<file path="config.mk">
export PLATFORM = asap7
export DESIGN_NAME = mem_read_arbiter
export DESIGN_NICKNAME = d
export VERILOG_FILES = /design/src/rtl/mem_read_arbiter_pkg.sv /design/src/rtl/mem_read_arbiter_rr_arbiter.sv /design/src/rtl/mem_read_arbiter.sv
export SDC_FILE = /design/constraint.sdc
export NUM_CORES = 1
export LEC_CHECK = 0
export BUFFER_PORTS_ARGS = -buffer_cell BUFx4_ASAP7_75t_R
export CORE_ASPECT_RATIO = 0.7
export CORE_UTILIZATION = 27
export CORNER = BC
export DETAILED_ROUTE_END_ITERATION = 6
export PLACE_DENSITY = 0.87
export SYNTH_ARGS = -nofsm -noshare
export SYNTH_HDL_FRONTEND = slang
export SYNTH_SLANG_ARGS = --single-unit
</file>
<file path="constraint.sdc">
# times in ps, capacitances in fF
create_clock -name aclk -period 170 [get_ports aclk]
set_input_delay 17 -clock aclk [delete_from_list [all_inputs] [get_ports aclk]]
set_output_delay 17 -clock aclk [all_outputs]
set_load 5 [all_outputs]
</file>
<file path="src/rtl/mem_read_arbiter_pkg.sv">
// Shared types and helpers for the memory read-channel arbiter.
package mem_read_arbiter_pkg;

    typedef enum logic [1:0] {
        ST_IDLE = 2'd0,
        ST_ADDR = 2'd1,
        ST_DATA = 2'd2
    } arb_state_t;

    localparam logic [1:0] AXI_BURST_INCR = 2'b01;

    // Ceiling log2 for elaboration-time constants.
    function automatic int clog2(input int value);
        int w;
        w = 0;
        for (int i = 0; i < 31; i++) begin
            if ((1 << i) < value) begin
                w = i + 1;
            end
        end
        return w;
    endfunction

    // AXI arsize encoding for a full-width beat of data_width bits.
    function automatic logic [2:0] arsize_for(input int data_width);
        return 3'(clog2(data_width / 8));
    endfunction

endpackage

</file>
<file path="src/rtl/mem_read_arbiter_rr_arbiter.sv">
// Combinational round-robin picker: first set request at or after ptr.
module rr_arbiter
    import mem_read_arbiter_pkg::*;
#(
    parameter int NUM_REQ = 2,
    parameter int IDX_W   = clog2(NUM_REQ)
) (
    input  logic [NUM_REQ-1:0] req,
    input  logic [IDX_W-1:0]   ptr,
    output logic [IDX_W-1:0]   grant_idx,
    output logic               grant_vld
);

    logic [IDX_W-1:0] idx;

    // Scan from the farthest position back to ptr so the nearest request wins.
    always_comb begin
        grant_idx = '0;
        grant_vld = 1'b0;
        idx       = '0;
        for (int k = NUM_REQ - 1; k >= 0; k--) begin
            idx = IDX_W'((int'(ptr) + k) % NUM_REQ);
            if (req[idx]) begin
                grant_idx = idx;
                grant_vld = 1'b1;
            end
        end
    end

endmodule

</file>
<file path="src/rtl/mem_read_arbiter.sv">
// Round-robin sharing of one AXI4 read channel between NUM_REQ masters,
// one whole burst per grant.
module mem_read_arbiter
    import mem_read_arbiter_pkg::*;
#(
    parameter int NUM_REQ    = 2,
    parameter int ADDR_WIDTH = 24,
    parameter int DATA_WIDTH = 64,
    parameter int ID_WIDTH   = 8
) (
    input  logic                          aclk,
    input  logic                          resetn,
    input  logic [NUM_REQ-1:0]            s_arvalid,
    output logic [NUM_REQ-1:0]            s_arready,
    input  logic [NUM_REQ*ADDR_WIDTH-1:0] s_araddr,
    input  logic [NUM_REQ*8-1:0]          s_arlen,
    output logic [NUM_REQ-1:0]            s_rvalid,
    input  logic [NUM_REQ-1:0]            s_rready,
    output logic [DATA_WIDTH-1:0]         s_rdata,
    output logic [1:0]                    s_rresp,
    output logic                          s_rlast,
    output logic                          m_arvalid,
    input  logic                          m_arready,
    output logic [ADDR_WIDTH-1:0]         m_araddr,
    output logic [7:0]                    m_arlen,
    output logic [2:0]                    m_arsize,
    output logic [1:0]                    m_arburst,
    output logic [ID_WIDTH-1:0]           m_arid,
    input  logic                          m_rvalid,
    output logic                          m_rready,
    input  logic [DATA_WIDTH-1:0]         m_rdata,
    input  logic [1:0]                    m_rresp,
    input  logic                          m_rlast,
    input  logic [ID_WIDTH-1:0]           m_rid
);

    localparam int         IDX_W  = clog2(NUM_REQ);
    localparam logic [2:0] ARSIZE = arsize_for(DATA_WIDTH);

    arb_state_t       state, state_nxt;
    logic [IDX_W-1:0] grant;
    logic [IDX_W-1:0] rr_ptr;
    logic [IDX_W-1:0] pick_idx;
    logic             pick_vld;
    logic             last_beat;
    logic             unused_rid;

    rr_arbiter #(
        .NUM_REQ (NUM_REQ),
        .IDX_W   (IDX_W)
    ) u_rr_arbiter (
        .req       (s_arvalid),
        .ptr       (rr_ptr),
        .grant_idx (pick_idx),
        .grant_vld (pick_vld)
    );

    // Routing follows the grant, not m_rid; the ID only mirrors the grant.
    assign unused_rid = ^m_rid;

    assign last_beat = m_rvalid & m_rready & m_rlast;

    assign m_araddr  = s_araddr[grant*ADDR_WIDTH +: ADDR_WIDTH];
    assign m_arlen   = s_arlen[grant*8 +: 8];
    assign m_arsize  = ARSIZE;
    assign m_arburst = AXI_BURST_INCR;
    assign m_arid    = ID_WIDTH'(grant);

    assign s_rdata = m_rdata;
    assign s_rresp = m_rresp;
    assign s_rlast = m_rlast;

    // FSM state register.
    always_ff @(posedge aclk or negedge resetn) begin
        if (!resetn) begin
            state <= ST_IDLE;
        end else begin
            state <= state_nxt;
        end
    end

    // Latch the winner on arbitration; advance priority past it once its burst ends.
    always_ff @(posedge aclk or negedge resetn) begin
        if (!resetn) begin
            grant  <= '0;
            rr_ptr <= '0;
        end else begin
            if (state == ST_IDLE && pick_vld) begin
                grant <= pick_idx;
            end
            if (state == ST_DATA && last_beat) begin
                rr_ptr <= (grant == IDX_W'(NUM_REQ - 1)) ? '0 : grant + 1'b1;
            end
        end
    end

    // Next-state logic and per-state handshake steering.
    always_comb begin
        state_nxt = state;
        m_arvalid = 1'b0;
        m_rready  = 1'b0;
        s_arready = '0;
        s_rvalid  = '0;
        case (state)
            ST_IDLE: begin
                if (pick_vld) begin
                    state_nxt = ST_ADDR;
                end
            end
            ST_ADDR: begin
                m_arvalid        = 1'b1;
                s_arready[grant] = m_arready;
                if (m_arready) begin
                    state_nxt = ST_DATA;
                end
            end
            ST_DATA: begin
                s_rvalid[grant] = m_rvalid;
                m_rready        = s_rready[grant];
                if (m_rvalid && s_rready[grant] && m_rlast) begin
                    state_nxt = ST_IDLE;
                end
            end
            default: begin
                state_nxt = ST_IDLE;
            end
        endcase
    end

endmodule

</file>
# == After elaboration in Yosys (flattened, before gate mapping) ==
# Index checks and enable logic that the tools add are counted.
# W data, S select, Z words.
# totals
mem_count,0
mem_bits_ro,0
wordCells,49
latch_bits,0
in_bits,147
ramBits,0
reg_bits,4
output_inout_bits,118
# classes
reduce_logical,7
n_shift,2
div,0
add_sub_neg,2
mux,21
n_bitwise,4
mul,1
n_eq_ne,5
magnitude_cmp,4
# op_table
cell,count
$shiftx A48 B7 Y24,1
$shiftx A16 B5 Y8,1
$mux W1,14
$mux W2,5
$lt A1 B2 Y1 const B,3
$pmux W2 S3,1
$logic_and A1 B1 Y1,5
$and A2 B2 Y2,2
$ne A2 B2 Y1 const B,2
$mul A1 B2 Y3 const B,1
$reduce_and A3 Y1,1
$add A1 B1 Y1 const B,2
$and A1 B1 Y1,2
$eq A2 B1 Y1 const B,1
$eq A2 B2 Y1 const B,1
$logic_not A2 Y1,1
$ne A2 B1 Y1 const B,1
$demux W1 S1,1
$ge A1 B1 Y1 const B,1

# == Depth between registers and ports, before layout ==
# Gate-level depths: netlist of the first run.
# logic_depth
word_depth,7
ltp_mapped,5
depth_no_buf,4

# == By module ==
# Synthesis of the first run repeated with hierarchy kept, for this count alone.
# hier_totals
hier_cells,184
hier_area_um2,16.111
# modules_own_cells
mod,cells_per_inst,area_per_inst_um2,seq_area_each_um2,n_inst
mem_read_arbiter,181,15.863,1.516,1
rr_arbiter,3,0.248,0.000,1

# == Worst setup path before layout of the first run ==
# OpenSTA, ideal clock, no wires.
# synth_timing
path_type,register to output
startpoint,reg grant
endpoint,out m_araddr[13]
arrival_time_ps,127.0
stages_incl_launch_ff,5
required_ps,153.0
path_slack_ps,26.0
n_path_buf,2
path_cell_list,DFFASRHQNx1 > BUFx6f > BUFx2 > AND2x2 > AO21x1
# synth_via
elab_chain_cells,2
# synth_rtl
item,line_no,source
from (decl),mem_read_arbiter.sv:41,logic [IDX_W-1:0] grant;
from (signal assigned),mem_read_arbiter.sv:89,grant <= pick_idx;
$mul A1 B2 Y3,mem_read_arbiter.sv:63,assign m_araddr = s_araddr[grant*ADDR_WIDTH +: ADDR_WIDTH];
$shiftx A48 B7 Y24,mem_read_arbiter.sv:63,
to (decl),mem_read_arbiter.sv:24,"output logic [ADDR_WIDTH-1:0] m_araddr,"
# Every way passes these cells.

# == Worst setup path after layout of the first run ==
# layout_timing
startpoint,reg grant
endpoint,out m_rready
# layout_via
elab_chain_cells,3
# layout_rtl
item,line_no,source
$mux W1 (not written as such) (2 in series),mem_read_arbiter.sv:119,m_rready = s_rready[grant];
$mux W1,mem_read_arbiter.sv:104,case (state)
to (decl),mem_read_arbiter.sv:30,"output logic m_rready,"
# Every way passes these cells. The select of a mux whose other input is x is not followed.

==> results of run 1 <==
cells in the mapped netlist (all sizes together):
master     instances  area (µm²)
BUF               87        6.42
AND2              37        3.24
AO21              35        3.09
AND3               6       0.525
INV                5       0.277
DFFASRHQN          4        1.52
AND4               1       0.102
AO22               1       0.146
AOI21              1       0.117
NAND3              1       0.160
OA211              1       0.117
OAI21              1       0.117
OR3                1      0.0875
TIEHI              1      0.0437
TIELO              1      0.0437
power by group through the flow:
stage / registers (mW) / logic (mW) / clock network (mW)
after detailed placement: 0.0834 / 0.996 / 0
after CTS: 0.0836 / 1.14 / 0.0371
after global placement: 0.0829 / 0.991 / 0
after floorplan: 0.0803 / 0.746 / 0
final: 0.0832 / 1.19 / 0.0367
after global routing: 0.0842 / 1.23 / 0.0393
sequential cells by signal (all words and copies together), names as in the netlist:
| name | cells |
|---|---|
| state | 2 |
| grant | 1 |
| rr_ptr | 1 |
final cells by class:
cell class                      count  area share
Inverter                            5      0.0122
Multi-Input combinational cell     85       0.303
Clock buffer                        3     0.00835
Tap cell                           46      0.0512
Tie cell                           16      0.0267
Timing Repair inverter              1     0.00334
Timing Repair Buffer              125       0.538
Sequential cell                     4      0.0579
worst max-delay path, stage by stage, from the launching register on:
cell and delay, ps:
DFFASRHQNx1 47, BUFx6f 21, AND2x2 17, AO21x2 19, AND2x2 15, BUFx6f 14
through the flow:
step	total power [mW]	cell area (µm²)	setup WS (ps)	TNS, ps	hold slack [ps]
2_1_floorplan	0.826	16.6	26.0	0	0.0965
3_3_place_gp	1.07	23.4	9.52	0	15.9
3_5_place_dp	1.08	23.4	9.01	0	15.8
4_1_cts	1.26	25.3	-5.63	-115	0.409
5_1_grt	1.35	26.2	-10.1	-253	11.2
6_report	1.31	26.2	-6.03	-102	11.8
worst paths after layout:
kind / endpoint / start / cells after the start
min: state[1] / resetn / 3
max: m_rready / grant / 5
max reg2reg: state[1] / grant / 6
min reg2reg: grant / rr_ptr / 2
max in group asynchronous: rr_ptr / resetn / 3
min in group aclk: state[1] / m_arready / 2
logic make-up after synthesis:
| group | after synthesis | synth area share |
|---|---|---|
| and+or+nand+nor | 46 | 0.257 |
| other | 2 | 0.00547 |
| DFF | 4 | 0.0948 |
| buffers and inverters | 92 | 0.418 |
| AOI/OAI and AO/OA | 39 | 0.224 |
routing by layer:
layer  vias up  track usage
M7           -            0
M6           4       0.0325
M3         150       0.0910
M1         602            -
M4         148       0.0444
M5          50       0.0555
M2         673        0.105
what timing repair did:
item / in CTS / in global routing
pin swaps: 0 / 4
hold buffers: 1 / 1
gates cloned: 1 / 0
setup buffers: 4 / 3
setup endpoints to repair: 29 / 36
endpoints found under the hold margin: 4 / 4
gates resized for setup: 47 / 14
==> results by group, run 1 <==
Finish
  • Final Util: 0.462
  • Nets: 388
  • Multi-input logic area: 7.93 µm²
  • Area delta synth->final: 63.8%
  • Share of layout cells above drive strength 1: 0.715
  • FF/Latch Area: 1.52 µm²
  • Layout Cells excl Fill: 285
  • Filler Cells Inserted: 290
  • Commonest cells after routing, fill and taps aside: 90 x BUFx4, 33 x AO21x1, 33 x AND2x2
  • N_diodes: 0
  • Most common cell after layout, fill and taps aside: BUFx4

Worst setup path
  • Arrival @ worst endpoint: 159 ps
  • CP endpoint kind: output pin
  • CP Launch Type: register
  • WS Path Type: reg -> out
  • Required @ worst endpoint: 153 ps
  • Reg-to-reg slack, setup: 5 ps
  • Crit-path max FO: 5

Logic synthesis
  • Mapped Area: 16.0 µm²
  • Synth warn: 1
  • #FFs+latches synth: 4
  • Syn_area_per_cell: 0.0874 µm²
  • Synthesized instance count: 183
  • Post-synthesis sequential area ratio: 0.0948
  • Synth unique cells: 18

CTS
  • Max clock buf depth: 2
  • Clk sink count: 4
  • Max H-tree Level: 1
  • Clock Latency Late Sink: 25 ps
  • Clk slew on worst S/H paths: 7 ps
  • Clock tree from TritonCTS: built
  • Clk root buf: BUFx2
  • Num CTS Buffers: 3

STA
  • Fin crit period: 176 ps
  • Slew Viols, Final: 0
  • Period Utilization, post-route: 1.04
  • Setup Skew: 0.725 ps
  • Setup violations, final: 31
  • Unrepaired setup endpoints after global routing: true
  • Worst Slack Setup Final: -6.03 ps
  • Fmax: 5680 MHz
  • Max-slew headroom: 0.891
  • Final hold viol count: 0
  • Slew @ Worst Pin: 34.9 ps

Routing
  • DRT antenna net count: 0
  • DRT M2 WL: 150 µm
  • M3 WL post-DR: 168 µm
  • Drt pass-1 iters: 4
  • DRT iter0 DRCs: 17
  • DR WL M4: 86 µm
  • DRC violations left: 0
  • Vias per cell: 5.71
  • Drt wl/cell: 1.83 µm
  • Routed vias: 1,627
  • Final wirelength: 522 µm

Power and ir drop
  • Comb power frac: 0.909
  • Max VDD drop: 15,200 µV
  • Sequential power share: 0.063
  • Power Internal: 732 µW
  • LEAKAGE: 18.4 nW
  • Clock share of power: 0.028
  • PwrDens: 50,100 nW/µm²
  • Switching Fraction: 0.443
  • P_sw: 582 µW

Floorplan
  • Die width: 11.2 µm
  • # IOs: 265
  • Die H: 8.44 µm
  • Row cnt: 23
  • Initial Utilization: 0.282
  • Die Footprint: 94.5 µm²
  • Core ar.: 56.7 µm²

Global route
  • Vias in the first global route: 1,715
  • First-pass GRT wire length: 742 µm
  • Largest net degree at the start of global routing: 21
  • GR Overflow Total: 0
  • Global Route Usage Sum: 0.0622

Place
  • RePlAce Congestion: 0.538
  • Port Buffers: 112
  • Placed Instances: 272
  • DP HPWL: 439 µm

Status
  • Status: finished with violations
  • Failing checks: setup timing

Run
  • Max-cap violations: 0

Min path
  • Hold WC Path Type: in -> async
No activity file was read; power rests on OpenSTA's default activity.
==> run 2: changes to the inputs <==
Settings changed: RECOVER_POWER from default to 100.
==> results by group, run 2 (synthesis results as in run 1) <==
Worst setup path
  • CP max stage delay: 47 ps (about the same)
  • Crit-path max FO: 5 (unchanged)
  • CP endpoint kind: output pin
  • Bufs and invs on worst path: 2 (unchanged)
  • CP Launch Type: register
  • Arrival @ worst endpoint: 159 ps (about the same)
  • Required @ worst endpoint: 153 ps (about the same)
  • WS Path Type: reg -> out
  • CP max-delay cell: DFFASRHQNx1
  • Worst path top cell family by delay: flip-flops
  • Cell chain of the critical path: BUFx6f -> AND2x2 -> AO21x2 -> AND2x2 -> BUFx6f
  • RR Startpoint: grant
  • Reg-to-reg slack, setup: 6 ps (about the same)
  • CP Launch Point: grant

STA
  • Fin crit period: 176 ps (-0.0330 ps)
  • Setup Skew: 0.723 ps (-0.00240 ps)
  • Slew @ Worst Pin: 34.7 ps (-0.148 ps)
  • Setup violations, final: 31 (unchanged)
  • Fmax: 5680 MHz (about the same)
  • Worst Slack Setup Final: -6.00 ps (+0.0330 ps)
  • Setup TNS: -102 ps (+0.423 ps)
  • Max-slew headroom: 0.892 (about the same)
  • Final hold viol count: 0 (unchanged)
  • Unrepaired setup endpoints after global routing: true
  • Period Utilization, post-route: 1.04 (about the same)
  • Slew Viols, Final: 0 (unchanged)

Finish
  • Final Util: 0.462 (-0.000514)
  • Largest Register: state
  • Nets: 388 (unchanged)
  • Filler Cells Inserted: 292 (+0.69%)
  • Most common cell after layout, fill and taps aside: BUFx4
  • N_diodes: 0 (unchanged)
  • Share of layout cells above drive strength 1: 0.715 (unchanged)
  • Largest register FFs: 2 (unchanged)
  • Post-route cell area: 26.2 µm² (-0.11%)
  • Area delta synth->final: 63.6%
  • Commonest cells after routing, fill and taps aside: 90 x BUFx4, 33 x AO21x1, 33 x AND2x2
  • Regs by FF count: state: 2 flops, grant: 1 flops, rr_ptr: 1 flops

CTS
  • Clk slew on worst S/H paths: 7 ps (about the same)
  • Max clock buf depth: 2 (unchanged)
  • Max H-tree Level: 1 (unchanged)
  • Clock Latency Late Sink: 25 ps (about the same)
  • Num CTS Buffers: 3 (unchanged)
  • Clock tree from TritonCTS: built
  • Clk sink count: 4 (unchanged)
  • Clk root buf: BUFx2

Routing
  • DRT iter0 DRCs: 17 (unchanged)
  • Drt wl/cell: 1.83 µm (unchanged)
  • Routed vias: 1,634 (+0.43%)
  • Drt pass-1 iters: 3 (-1)
  • Vias per cell: 5.73 (+0.43%)
  • Final wirelength: 522 µm (unchanged)
  • DRT antenna net count: 0 (unchanged)
  • DRC violations left: 0 (unchanged)

Place
  • Placed Area: 23.4 µm² (unchanged)
  • RePlAce Congestion: 0.538 (unchanged)
  • Post-place setup slack: 9.01 ps (unchanged)
  • DP HPWL: 439 µm (unchanged)
  • Port Buffers: 112 (unchanged)

Status
  • Failing checks: setup timing
  • Status: finished with violations

Power and ir drop
  • Power Internal: 729 µW (-0.49%)
  • P_sw: 581 µW (about the same)
  • Sequential power share: 0.064 (about the same)
  • Max VDD drop: 15,200 µV (about the same)
  • Comb power frac: 0.908 (about the same)
  • Clock share of power: 0.028 (about the same)
  • LEAKAGE: 18.3 nW (-0.24%)
  • PwrDens: 50,100 nW/µm² (-0.19%)
  • Switching Fraction: 0.444 (+0.00103)

Floorplan
  • # IOs: 265 (unchanged)
  • Row cnt: 23 (unchanged)
  • Die width: 11.2 µm (unchanged)
  • Die H: 8.44 µm (unchanged)
  • Die Footprint: 94.5 µm² (unchanged)
  • Core ar.: 56.7 µm² (unchanged)
  • Initial Utilization: 0.282 (unchanged)

Min path
  • Hold WC Path Type: in -> async

Global route
  • First-pass GRT wire length: 742 µm (unchanged)
  • GR Overflow Total: 0 (unchanged)
  • Vias in the first global route: 1,715 (unchanged)
  • Global Route Usage Sum: 0.0622 (unchanged)
  • Largest net degree at the start of global routing: 21 (unchanged)

Run
  • Max-cap violations: 0 (unchanged)
[run 2: worst min-delay path, cell delays in order]
cell	delay (ps)
BUFx2	10
BUFx2	11
BUFx4	18
[run 2: power by group through the flow]
stage / sequential, mW / combinational (mW) / clock (mW)
2_1_floorplan: 0.0803 / 0.746 / 0
3_3_place_gp: 0.0829 / 0.991 / 0
3_5_place_dp: 0.0834 / 0.996 / 0
4_1_cts: 0.0836 / 1.14 / 0.0371
5_1_grt: 0.0840 / 1.23 / 0.0393
6_report: 0.0832 / 1.19 / 0.0367
[run 2: metrics by stage]
step	power, mW	hold slack (ps)	cells
3_3_place_gp	1.07	15.9	272
3_5_place_dp	1.08	15.8	272
4_1_cts	1.26	0.409	281
2_1_floorplan	0.826	0.0965	197
6_report	1.31	11.8	285
5_1_grt	1.35	11.2	285
[run 2: repair_timing]
| action | CTS | global route |
|---|---|---|
| gates resized for setup | 47 | 14 |
| cloned | 1 | 0 |
| setup buffers | 4 | 3 |
| hold endpoints to repair | 4 | 4 |
| pin swaps | 0 | 4 |
| hold buffers | 1 | 1 |
| setup endpoints to repair | 29 | 36 |
[run 2: path summary, 6_finish.rpt]
| kind | endpoint | depth (start not counted) |
|---|---|---|
| min in group aclk | state[1] | 2 |
| worst min-delay path | state[1] | 3 |
| max in group asynchronous | rr_ptr | 3 |
| worst min register to register | grant | 2 |
| worst max-delay path | m_rready | 5 |
| worst max register to register | state[1] | 6 |
[run 2: metal layers]
metal | track usage | vias up | wire, µm | part of all wire
M7 | 0 | - | 0 | 0
M1 | - | 602 | - | -
M4 | 0.0444 | 148 | 87 | 0.17
M5 | 0.0555 | 50 | 93 | 0.18
M6 | 0.0325 | 4 | 23 | 0.044
M3 | 0.0910 | 152 | 168 | 0.32
M2 | 0.105 | 678 | 149 | 0.29
[run 2: area by class of cell]
class / instances / area, µm² / area share
clock buffer: 3 / 0.219 / 0.00836
tie: 16 / 0.700 / 0.0267
timing repair buffer: 125 / 14.1 / 0.537
timing repair inverter: 1 / 0.0875 / 0.00334
multi-input combinational: 85 / 7.93 / 0.303
sequential: 4 / 1.52 / 0.0579
tap: 46 / 1.34 / 0.0513
inverter: 5 / 0.321 / 0.0123
==> run 3: changes to the inputs <==
Settings changed: SETUP_SLACK_MARGIN from default to 15.0.
==> results by group, run 3 (synthesis results as in run 1) <==
Status
  • Status: finished with violations
  • Failing checks: setup timing

Place
  • RePlAce Congestion: 0.538 (unchanged)
  • Port Buffers: 112 (unchanged)
  • DP HPWL: 439 µm (unchanged)
  • Placed Area: 23.4 µm² (unchanged)
  • Placed Instances: 272 (unchanged)

Finish
  • Most common cell after layout, fill and taps aside: BUFx4
  • Largest register FFs: 2 (unchanged)
  • Post-route cell area: 26.4 µm² (+0.95%)
  • Share of layout cells above drive strength 1: 0.718 (+0.00236)
  • Multi-input logic area: 7.93 µm² (unchanged)
  • Area delta synth->final: 65.2%
  • Largest Register: state
  • Nets: 390 (+0.52%)
  • Layout Cells excl Fill: 287 (+0.70%)
  • Commonest cells after routing, fill and taps aside: 89 x BUFx4, 33 x AO21x1, 33 x AND2x2
  • Regs by FF count: state: 2 flops, grant: 1 flops, rr_ptr: 1 flops
  • Filler Cells Inserted: 286 (-2.1%)
  • FF/Latch Area: 1.52 µm² (unchanged)
  • N_diodes: 0 (unchanged)

STA
  • Slew @ Worst Pin: 31.8 ps (-2.89 ps)
  • Hold Slack: 11.1 ps (-0.669 ps)
  • Unrepaired setup endpoints after global routing: true
  • Setup Skew: 1.13 ps (+0.403 ps)
  • Final hold viol count: 0 (unchanged)
  • Setup TNS: -118 ps (-16.0 ps)
  • Worst Slack Setup Final: -6.36 ps (-0.355 ps)
  • Setup violations, final: 32 (+3.2%)
  • Fmax: 5670 MHz (-0.20%)
  • Fin crit period: 176 ps (+0.355 ps)
  • Max-slew headroom: 0.901 (+0.00903)
  • Slew Viols, Final: 0 (unchanged)
  • Period Utilization, post-route: 1.04 (+0.00209)

Min path
  • Hold WC Path Type: in -> async

Global route
  • GR Overflow Total: 0 (unchanged)
  • First-pass GRT wire length: 770 µm (+3.8%)
  • Global Route Usage Sum: 0.0646 (+0.00239)
  • Vias in the first global route: 1,736 (+1.2%)
  • Largest net degree at the start of global routing: 21 (unchanged)

CTS
  • Max H-tree Level: 1 (unchanged)
  • Clk sink count: 4 (unchanged)
  • Clk root buf: BUFx2
  • Clk slew on worst S/H paths: 8 ps (about the same)
  • Max clock buf depth: 2 (unchanged)
  • Clock Latency Late Sink: 25 ps (about the same)
  • Num CTS Buffers: 3 (unchanged)
  • Clock tree from TritonCTS: built

Floorplan
  • Die width: 11.2 µm (unchanged)
  • Core ar.: 56.7 µm² (unchanged)
  • Initial Utilization: 0.282 (unchanged)
  • Die H: 8.44 µm (unchanged)
  • # IOs: 265 (unchanged)
  • Die Footprint: 94.5 µm² (unchanged)
  • Row cnt: 23 (unchanged)

Routing
  • DRT M2 WL: 155 µm (+4.0%)
  • DRT antenna net count: 0 (unchanged)
  • Vias per cell: 5.74 (+0.15%)
  • M3 WL post-DR: 162 µm (-3.6%)
  • Drt pass-1 iters: 3 (unchanged)
  • DR WL M4: 87 µm (unchanged)
  • DRC violations left: 0 (unchanged)
  • DRT iter0 DRCs: 21 (+4)
  • Final wirelength: 530 µm (+1.5%)
  • Drt wl/cell: 1.85 µm (+0.83%)
  • Routed vias: 1,648 (+0.86%)

Worst setup path
  • WS Path Type: reg -> out
  • CP Launch Type: register
  • Required @ worst endpoint: 153 ps (about the same)
  • Arrival @ worst endpoint: 159 ps (about the same)
  • CP endpoint kind: output pin
  • CP max stage delay: 47 ps (about the same)
  • Cell chain of the critical path: BUFx6f -> AND2x2 -> AO21x2 -> AND2x2 -> BUFx6f
  • CP max-delay cell: DFFASRHQNx1
  • Crit-path max FO: 5 (unchanged)
  • Reg2Reg Depth: 6 (unchanged)

Power and ir drop
  • PwrDens: 50,300 nW/µm² (+0.57%)
  • Pwr Total: 1.33 mW (+1.5%)
  • Max VDD drop: 15,700 µV (+3.4%)
  • LEAKAGE: 18.6 nW (+1.7%)

Run
  • Max-cap violations: 0 (unchanged)
-- run 3: cell types whose count changed in the layout (fill, tap and decap cells not counted) --
cell,delta
BUFx3,+2
BUFx6f,+2
BUFx4,-1
BUFx4f,-1
-- run 3: layout make-up --
| class | instances | share of cell area |
|---|---|---|
| clock buffers | 3 | 0.00828 |
| repair buffers | 127 | 0.541 |
| flip-flops and latches | 4 | 0.0574 |
| well taps | 46 | 0.0508 |
| multi-input cells | 85 | 0.300 |
| tie cells | 16 | 0.0265 |
| inverters | 5 | 0.0121 |
| repair inverters | 1 | 0.00331 |
-- run 3: path summary, 6_finish.rpt --
kind / slack, ps / endpoint / start
min in group aclk: 13 / state[1] / m_arready
worst max register to register: 5 / state[1] / grant
worst max-delay path: -6 / m_rready / grant
worst min register to register: 51 / grant / rr_ptr
max in group asynchronous: 147 / rr_ptr / resetn
worst min-delay path: 11 / state[1] / resetn
-- run 3: per-layer routing --
| metal | share of wire | global-route usage | vias to the layer above |
|---|---|---|---|
| M1 | - | - | 606 |
| M2 | 0.29 | 0.111 | 685 |
| M3 | 0.31 | 0.0959 | 155 |
| M4 | 0.16 | 0.0431 | 146 |
| M5 | 0.19 | 0.0582 | 52 |
| M6 | 0.043 | 0.0325 | 4 |
| M7 | 0 | 0 | - |
-- run 3: power breakdown --
| part | switching [mW] | internal [mW] |
|---|---|---|
| sequential | 0.0181 | 0.0626 |
| clock | 0.0143 | 0.0232 |
| combinational | 0.555 | 0.656 |
| total | 0.588 | 0.742 |
-- run 3: metrics by stage --
step | utilization | setup slack (ps)
finish | 0.466 | -6.36
global placement | 0.412 | 9.52
detailed placement | 0.412 | 9.01
floorplan | - | 26.0
global route | 0.466 | -10.1
CTS | 0.459 | -5.62
-- run 3: worst max-delay path: cells and delay by family (launching register included) --
family / cells / cell delay [ps]
AOI/OAI and AO/OA: 1 / 19
buffers and inverters: 2 / 35
DFF: 1 / 47
and+or+nand+nor: 2 / 32
-- run 3: what timing repair did --
action | 4_1_cts | 5_1_grt
setup endpoints to repair | 37 | 40
setup buffers | 7 | 2
cloned | 1 | 0
gates resized for setup | 56 | 8
pin swaps | 1 | 2
hold buffers | 1 | 1
hold endpoints to repair | 4 | 2
